--- config.mk ---
export PLATFORM = asap7
export DESIGN_NAME = pt_tx_sched
export DESIGN_NICKNAME = d
export VERILOG_FILES = /design/src/rtl/pt_tx_sched.sv
export SDC_FILE = /design/constraint.sdc
export NUM_CORES = 1
export LEC_CHECK = 0
export BUFFER_PORTS_ARGS = -buffer_cell BUFx2_ASAP7_75t_R
export CAP_MARGIN = 30
export CORE_ASPECT_RATIO = 0.6
export CORE_MARGIN = 1
export CORE_UTILIZATION = 50
export CORNER = TC
export DETAILED_ROUTE_END_ITERATION = 7
export GPL_ROUTABILITY_DRIVEN = 0
export PLACE_DENSITY_LB_ADDON = 0.2
export SLEW_MARGIN = 40
export SYNTH_ARGS = -nofsm -noshare
export SYNTH_HDL_FRONTEND = slang
export SYNTH_SLANG_ARGS = --single-unit
--- constraint.sdc ---
# times in ps, capacitances in fF
create_clock -name clk -period 450 [get_ports clk]
set_input_delay 67.5 -clock clk [delete_from_list [all_inputs] [get_ports clk]]
set_output_delay 67.5 -clock clk [all_outputs]
set_load 1 [all_outputs]
--- src/rtl/pt_tx_sched.sv ---
// pt_tx_sched -- transmit scheduler between the UART word assembler and the
// PT2262 encoder. Complete code words are queued. Each word is loaded into
// the encoder and sent REPEAT times, with GAP idle cycles after every frame.
// A stuck encoder is caught by a per-frame timeout.
//
// Ports:
//   clk, rst_n      clock (rising edge), asynchronous active-low reset
//   in_word/in_valid/in_ready   word push interface (pushes while full are dropped)
//   abort           one-cycle flush request
//   enc_ad/enc_ld   word and one-cycle load strobe to the encoder
//   enc_done        frame-complete indication from the encoder
//   busy            scheduler active or queue not empty
//   word_sent       one-cycle pulse after the last frame and gap of a word
//   err_timeout     sticky encoder timeout flag (cleared by abort)
module pt_tx_sched #(
  parameter int W       = 24,
  parameter int DEPTH   = 4,
  parameter int REPEAT  = 4,
  parameter int GAP     = 32,
  parameter int TIMEOUT = 4096
) (
  input  logic         clk,
  input  logic         rst_n,
  input  logic [W-1:0] in_word,
  input  logic         in_valid,
  output logic         in_ready,
  input  logic         abort,
  output logic [W-1:0] enc_ad,
  output logic         enc_ld,
  input  logic         enc_done,
  output logic         busy,
  output logic         word_sent,
  output logic         err_timeout
);

  localparam int AW = $clog2(DEPTH);
  localparam int CW = $clog2(DEPTH) + 1;
  localparam int RW = $clog2(REPEAT) + 1;
  localparam int GW = $clog2(GAP) + 1;
  localparam int TW = $clog2(TIMEOUT) + 1;

  localparam logic [CW-1:0] CNT_FULL = CW'(DEPTH);
  localparam logic [RW-1:0] REP_LAST = RW'(REPEAT - 1);
  localparam logic [GW-1:0] GAP_LAST = GW'(GAP - 1);
  localparam logic [TW-1:0] TMO_LAST = TW'(TIMEOUT - 1);

  typedef enum logic [2:0] {
    ST_IDLE, ST_LOAD, ST_WAIT, ST_GAP, ST_DRAIN
  } state_t;

  state_t        state, state_next;
  logic [W-1:0]  mem [DEPTH];
  logic [AW-1:0] wr_ptr, rd_ptr;
  logic [CW-1:0] count;
  logic [RW-1:0] rep;
  logic [GW-1:0] gap_cnt;
  logic [TW-1:0] wait_cnt;

  logic push, pop, flush, start_word, rep_inc, clr_wait, clr_gap, set_err, sent;

  // A push that coincides with abort is discarded along with the queue.
  assign push = in_valid && in_ready && !abort;

  // State register
  always_ff @(posedge clk or negedge rst_n) begin
    if (!rst_n) state <= ST_IDLE;
    else        state <= state_next;
  end

  // Next-state and control strobes
  always_comb begin
    state_next = state;
    start_word = 1'b0;
    pop        = 1'b0;
    flush      = 1'b0;
    rep_inc    = 1'b0;
    clr_wait   = 1'b0;
    clr_gap    = 1'b0;
    set_err    = 1'b0;
    sent       = 1'b0;
    unique case (state)
      ST_IDLE: begin
        if (abort) flush = 1'b1;
        else if (count != '0) begin
          state_next = ST_LOAD;
          start_word = 1'b1;
        end
      end
      ST_LOAD: begin
        if (abort) begin
          flush      = 1'b1;
          state_next = ST_IDLE;
        end else begin
          state_next = ST_WAIT;
          clr_wait   = 1'b1;
        end
      end
      ST_WAIT: begin
        if (abort) begin
          flush      = 1'b1;
          state_next = ST_DRAIN;
        // wait_cnt == 0 is the first WAIT cycle: a done still high from the
        // previous frame must not be taken as completion of this one.
        end else if (enc_done && wait_cnt != '0) begin
          state_next = ST_GAP;
          clr_gap    = 1'b1;
        end else if (wait_cnt == TMO_LAST) begin
          set_err    = 1'b1;
          pop        = 1'b1;
          state_next = ST_IDLE;
        end
      end
      ST_GAP: begin
        if (abort) begin
          flush      = 1'b1;
          state_next = ST_IDLE;
        end else if (gap_cnt == GAP_LAST) begin
          if (rep != REP_LAST) begin
            rep_inc    = 1'b1;
            state_next = ST_LOAD;
          end else begin
            pop        = 1'b1;
            sent       = 1'b1;
            state_next = ST_IDLE;
          end
        end
      end
      ST_DRAIN: begin
        // The encoder frame in flight cannot be cut short; wait it out.
        if (abort) flush = 1'b1;
        else if (enc_done || wait_cnt == TMO_LAST) state_next = ST_IDLE;
      end
      default: state_next = ST_IDLE;
    endcase
  end

  // Outputs decoded from state
  always_comb begin
    enc_ld   = (state == ST_LOAD) && !abort;
    busy     = (state != ST_IDLE) || (count != '0);
    in_ready = (count != CNT_FULL);
  end

  // Queue storage: no reset so it maps onto RAM
  always_ff @(posedge clk) begin
    if (push) mem[wr_ptr] <= in_word;
  end

  // Queue pointers and occupancy; pointers wrap naturally since DEPTH is 2^AW
  always_ff @(posedge clk or negedge rst_n) begin
    if (!rst_n) begin
      wr_ptr <= '0;
      rd_ptr <= '0;
      count  <= '0;
    end else if (flush) begin
      wr_ptr <= '0;
      rd_ptr <= '0;
      count  <= '0;
    end else begin
      if (push) wr_ptr <= wr_ptr + AW'(1);
      if (pop)  rd_ptr <= rd_ptr + AW'(1);
      if (push && !pop)      count <= count + CW'(1);
      else if (pop && !push) count <= count - CW'(1);
    end
  end

  // Repeat, gap and wait counters plus registered outputs
  always_ff @(posedge clk or negedge rst_n) begin
    if (!rst_n) begin
      rep         <= '0;
      gap_cnt     <= '0;
      wait_cnt    <= '0;
      enc_ad      <= '0;
      word_sent   <= 1'b0;
      err_timeout <= 1'b0;
    end else begin
      if (start_word)   rep <= '0;
      else if (rep_inc) rep <= rep + RW'(1);

      if (clr_gap) gap_cnt <= '0;
      else if (state == ST_GAP && gap_cnt != GAP_LAST) gap_cnt <= gap_cnt + GW'(1);

      // Keeps counting through DRAIN so the abort path shares the frame deadline.
      if (clr_wait) wait_cnt <= '0;
      else if ((state == ST_WAIT || state == ST_DRAIN) && wait_cnt != TMO_LAST)
        wait_cnt <= wait_cnt + TW'(1);

      // Head word is captured once per word and held across all repeats.
      if (start_word) enc_ad <= mem[rd_ptr];

      word_sent <= sent;

      if (flush)        err_timeout <= 1'b0;
      else if (set_err) err_timeout <= 1'b1;
    end
  end

endmodule

==> flow_summary.toml, run 1 <==
[outcome]
status = "finished clean"

[sta]
post-route-period-util = 0.923
maxSlewHeadroom = 0.457
final.setup_skew_ps = 5.40
rsz0062_at_grt = "false"
setup_viol = 0
worst_slack_ps = 34.4
drv_slew = 0
finalSetupTns_ps = 0
finalCriticalPeriod_ps = 416
fmax_mhz = 2410
worstMarginPinSlew_ps = 174
finalHoldViolCount = 0

[worst_setup_path]
worstSetupEndpointType = "output port"
max_stage_delay_ps = 104
crit_required_ps = 383
path_cells = "INVx3 > OR4x1 > INVx1 > BUFx2"
critPathLaunch = "state[2]"
crit_fanout = 15
path_class = "flop to output port"
start_kind = "flop"
cp.arrival_ps = 348
r2r_start = "state[1]"
crit_slowest_cell = "DFFASRHQNx1"

[cells_and_area]
final_core_util = 0.579
antenna_cells = 0
drive_above_1_share = 0.247
syn_to_final_growth_pct = 12.5
most-common-layout-cells = "AO21x1 (128), NOR2x1 (99), DFFHQNx1 (96)"
layout.cells.most_common = "AO21x1"
nets = 919

[routing]
drtPass1Iterations = 4
drtIter0Drc = 229
postRouteAntennaNets = 0
wl_per_cell_um = 2.02
vias = 7090
vias_per_cell = 7.21
drc = 0
wl_mm = 1.98

[synth]
avgSynthCellArea_um2 = 0.135
yosysUniqueCellTypes = 37
seq_area_frac_synth = 0.466
yosys_warnings = 1
synthCells = 796
synth_seq_cells = 154
syn-cell-area_um2 = 107

[pwr]
leakage_nw = 92.6
comb_power_share = 0.321
clockPowerShare = 0.249
power_frac_seq = 0.430
p_per_area_mw_per_mm2 = 15700
p_sw_mw = 0.571
ir_drop_mv = 5.84
p_int_mw = 1.32
switching_share = 0.301

[die]
start_util = 0.514
die_h_um = 13.3
die-area_um2 = 279
core_um2 = 209
pin_count = 58
rows = 41
die_w_um = 20.9

[run]
drv_cap = 0

[clock_tree]
hold_buffers = 0
cts.sinks = 154
clk_path_buf_depth = 2
post_cts_resized = 0
clk_pin_slew_worst_paths_ps = 16
post_cts.repair.setup_buffers = 0
htreeDepth = 4
clock_latency_ps = 85
root_buffer = "BUFx4"
cts_tree = "done"
numCtsBuffers = 17

[min_path]
hold_class = "input port to async pin"

[grt]
grt_pass1_vias = 6380
grt-ovfl-total = 0
grt_first_pass_wirelength_mm = 3.19
grt_max_degree = 51
track_usage = 0.0883

[placement]
hpwlAfterDp_mm = 1.31
port_buffers = 57
dp_worst_setup_slack_ps = 98.4
per-layer routing:
metal,routed length (um),global-route usage
M4,181,0.0331
M2,877,0.227
M3,879,0.156
M6,0,0
M5,44,0.0202
M7,0,0
critical path: cells and delay by family (launching register included):
family / cells / cell delay (ps)
buf+inv: 3 / 70
flops: 1 / 104
simple gates: 1 / 83
metrics by stage:
stage	area (um^2)	hold WS (ps)	total power, mW	cells
2_1_floorplan	110	46.3	1.33	853
5_1_grt	121	0.856	1.96	984
3_5_place_dp	114	58.2	1.43	953
4_1_cts	121	1.67	1.90	984
3_3_place_gp	114	57.8	1.42	953
6_report	121	0.654	1.89	984
power by group through the flow:
stage               Clock (mW)  Sequential [mW]  Combinational, mW
finish                   0.471            0.815              0.609
global route             0.488            0.826              0.643
CTS                      0.475            0.815              0.611
detailed placement           0            0.826              0.608
global placement             0            0.823              0.600
floorplan                    0            0.798              0.537
synthesized netlist by cell type:
cell type / count / area [um^2]
AO21x1: 128 / 11.2
NOR2x1: 99 / 8.66
DFFHQNx1: 96 / 28.0
INVx1: 96 / 4.20
DFFASRHQNx1: 58 / 22.0
OA211x2: 53 / 6.18
BUFx2: 45 / 3.28
AND2x2: 38 / 3.32
NAND2x1: 34 / 2.97
AOI21x1: 26 / 3.03
AND3x1: 23 / 2.01
OR3x1: 18 / 1.57
OR4x1: 11 / 1.12
OAI21x1: 10 / 1.17
OA21x2: 8 / 0.816
AND4x1: 7 / 0.714
XOR2x2: 6 / 0.962
OR2x2: 5 / 0.437
AOI211x1: 4 / 0.700
OR5x1: 4 / 0.467
AO211x2: 3 / 0.700
BUFx6f: 3 / 0.437
NOR3x1: 3 / 0.481
AND2x4: 2 / 0.292
OA31x2: 2 / 0.437
XNOR2x2: 2 / 0.321
XOR2x1: 2 / 0.350
AO32x1: 1 / 0.117
AOI221x1: 1 / 0.204
BUFx3: 1 / 0.0875
INVx3: 1 / 0.0729
NAND2x2: 1 / 0.146
NAND3x1: 1 / 0.160
NAND3x2: 1 / 0.292
OA221x2: 1 / 0.233
OR4x2: 1 / 0.117
TIEHIx1: 1 / 0.0437
path summary, 6_finish.rpt:
check / to / slack (ps) / cells past startpoint
worst min-delay path: wait_cnt[3] / 0.7 / 1
worst min register to register: enc_ad[0] / 58 / 1
worst max register to register: enc_ad[13] / 90 / 5
max in group asynchronous: wr_ptr[0] / 337 / 2
worst max-delay path: enc_ld / 34 / 4
min in group clk: mem[0][8] / 7 / 2
flip-flops by register name, indices dropped and copies added, names as in the netlist:
name and count:
gap_cnt 6, state 3, err_timeout 1, mem 96, wait_cnt 13, wr_ptr 2, count 3, rd_ptr 2
word_sent 1, enc_ad 24, rep 3
cells by family (layout without fill, tap and decap cells):
group / Yosys count / count (layout) / synth area share
AO/OA/AOI/OAI: 237 / 237 / 0.231
AND/OR/NAND/NOR: 248 / 248 / 0.212
other: 1 / 58 / 0.000408
buffers and inverters: 146 / 195 / 0.0753
XOR/XNOR: 10 / 10 / 0.0152
flip-flops: 154 / 154 / 0.466
final cells by class:
cell class              count  area [um^2]
clock buffers              24         6.20
clock inverters             7        0.831
fillers                  1051         87.9
inverters                  97         4.29
multi-input cells         495         49.2
flip-flops and latches    154         50.0
well taps                  82         2.39
tie cells                  58         2.54
repair buffers             67         5.34
(Power assumes the default switching activity.)
==> run 2, diff against run 1 <==
Settings changed: GPL_TIMING_DRIVEN set to 0.
==> run 2 against run 1 <==
Compared with the run above:
- die area did not move
- non-clock buffer count grew 43
- largest cell class unchanged
- via count rose by 5.3%
- total power is 6.0% lower
- first-iteration DRC count decreased by 31%
- critical path depth rose by 2
- final cell count increased by 4.4%
==> flow_summary.toml, run 2 (same netlist as run 1, synthesis figures left out) <==
[outcome]
status = "finished clean"

[sta]
drv_slew = 0
finalCriticalPeriod_ps = 395
worst_slack_ps = 54.7
rsz0062_at_grt = "false"
worstMarginPinSlew_ps = 86.3
setup_viol = 0
finalSetupTns_ps = 0
holdWs_ps = 8.25
maxSlewHeadroom = 0.730
final.setup_skew_ps = 6.13
post-route-period-util = 0.878
finalHoldViolCount = 0
fmax_mhz = 2530

[cells_and_area]
syn_to_final_growth_pct = 13.5
drive_above_1_share = 0.279
antenna_cells = 0
layout.cells.most_common = "AO21x1"
top_regs = "mem (96), enc_ad (24), wait_cnt (13)"
regMostFlops = "mem"
nets = 962
most-common-layout-cells = "AO21x1 (128), BUFx2 (105), NOR2x1 (99)"
largest_register_ffs = 96

[worst_setup_path]
worstSetupEndpointType = "output port"
crit_fanout = 10
path_cells = "BUFx2 > INVx1 > OR4x1 > BUFx2 > INVx1 > BUFx2"
crit_family = "buffers and inverters"
cp.arrival_ps = 328
start_kind = "flop"
path_common_cell = "BUFx2"
max_stage_delay_ps = 57
crit_buf_inv = 5
crit_required_ps = 383
crit_slowest_cell = "OR4x1"
path_class = "flop to output port"

[die]
rows = 41
die-area_um2 = 279
core_um2 = 209
start_util = 0.514
pin_count = 58
die_h_um = 13.3
die_w_um = 20.9

[clock_tree]
cts_tree = "done"
post_cts.repair.setup_buffers = 0
clock_latency_ps = 85
root_buffer = "BUFx4"
htreeDepth = 4
hold_buffers = 0
clk_path_buf_depth = 2
post_cts_resized = 0
numCtsBuffers = 17
cts.sinks = 154
clk_pin_slew_worst_paths_ps = 16

[pwr]
p_per_area_mw_per_mm2 = 14600
power_frac_seq = 0.449
p_int_mw = 1.22
switching_share = 0.314
clockPowerShare = 0.196
comb_power_share = 0.355
ir_drop_mv = 5.54
leakage_nw = 93.9
p_sw_mw = 0.558

[routing]
postRouteAntennaNets = 0
wl_per_cell_um = 2.14
drc = 0
wl_mm = 2.20
drtIter0Drc = 157
wl_m2_mm = 1.00
dr.max_layer_used = "M5"
vias_per_cell = 7.27
wl_m3_um = 896
m4WireLength_um = 259
vias = 7464
drtPass1Iterations = 4

[run]
drv_cap = 0

[grt]
grt_first_pass_wirelength_mm = 3.42
grt_max_degree = 59
grt-ovfl-total = 0
track_usage = 0.0974
grt_pass1_vias = 6497

[min_path]
hold_class = "input port to flop"

[placement]
hpwlAfterDp_mm = 1.56
dp_worst_setup_slack_ps = 91.8
port_buffers = 57
[run 2: area by class of cell]
cell class | count | area [um^2]
Buffer | 49 | 3.81
Clock buffer | 25 | 4.30
Clock inverter | 6 | 0.452
Fill cell | 1135 | 86.8
Inverter | 97 | 4.27
Multi-Input combinational cell | 495 | 49.2
Sequential cell | 154 | 50.0
Tap cell | 82 | 2.39
Tie cell | 58 | 2.54
Timing Repair Buffer | 61 | 4.87
[run 2: per-stage QoR]
step           power [mW]   util  cell area (um^2)  std cells
6_report             1.78  0.584               122       1027
5_1_grt              1.84  0.584               122       1027
4_1_cts              1.78  0.580               121       1023
3_5_place_dp         1.44  0.558               116        992
3_3_place_gp         1.43  0.558               116        992
2_1_floorplan        1.33      -               110        853
[run 2: power by group through the flow]
stage	registers [mW]	logic (mW)	clock network, mW
after CTS	0.801	0.630	0.351
after floorplan	0.798	0.537	0
final	0.800	0.632	0.349
after global routing	0.812	0.666	0.364
after detailed placement	0.812	0.627	0
after global placement	0.811	0.622	0
[run 2: worst reg2reg max path, delay by kind of cell (launching register included)]
kind | cells | stage delay, ps
buffers and inverters | 2 | 94
DFF | 1 | 83
and+or+nand+nor | 2 | 83
AOI/OAI and AO/OA | 2 | 78
[run 2: metal layers]
metal,vias up,track usage
M6,0,0
M3,492,0.159
M2,4070,0.276
M1,2863,-
M5,0,0.0216
M4,39,0.0274
M7,-,0
[run 2: final timing paths]
path,from,endpoint,slack (ps),depth (start not counted)
setup / recovery,state[1],enc_ld,55,6
hold / removal,in_word[15],mem[2][15],8,2
setup reg to reg,count[1],wr_ptr[1],92,6
hold reg to reg,enc_ad[1],enc_ad[1],58,1
max in group asynchronous,rst_n,enc_ad[5],380,4
min in group asynchronous,rst_n,wait_cnt[10],8,3
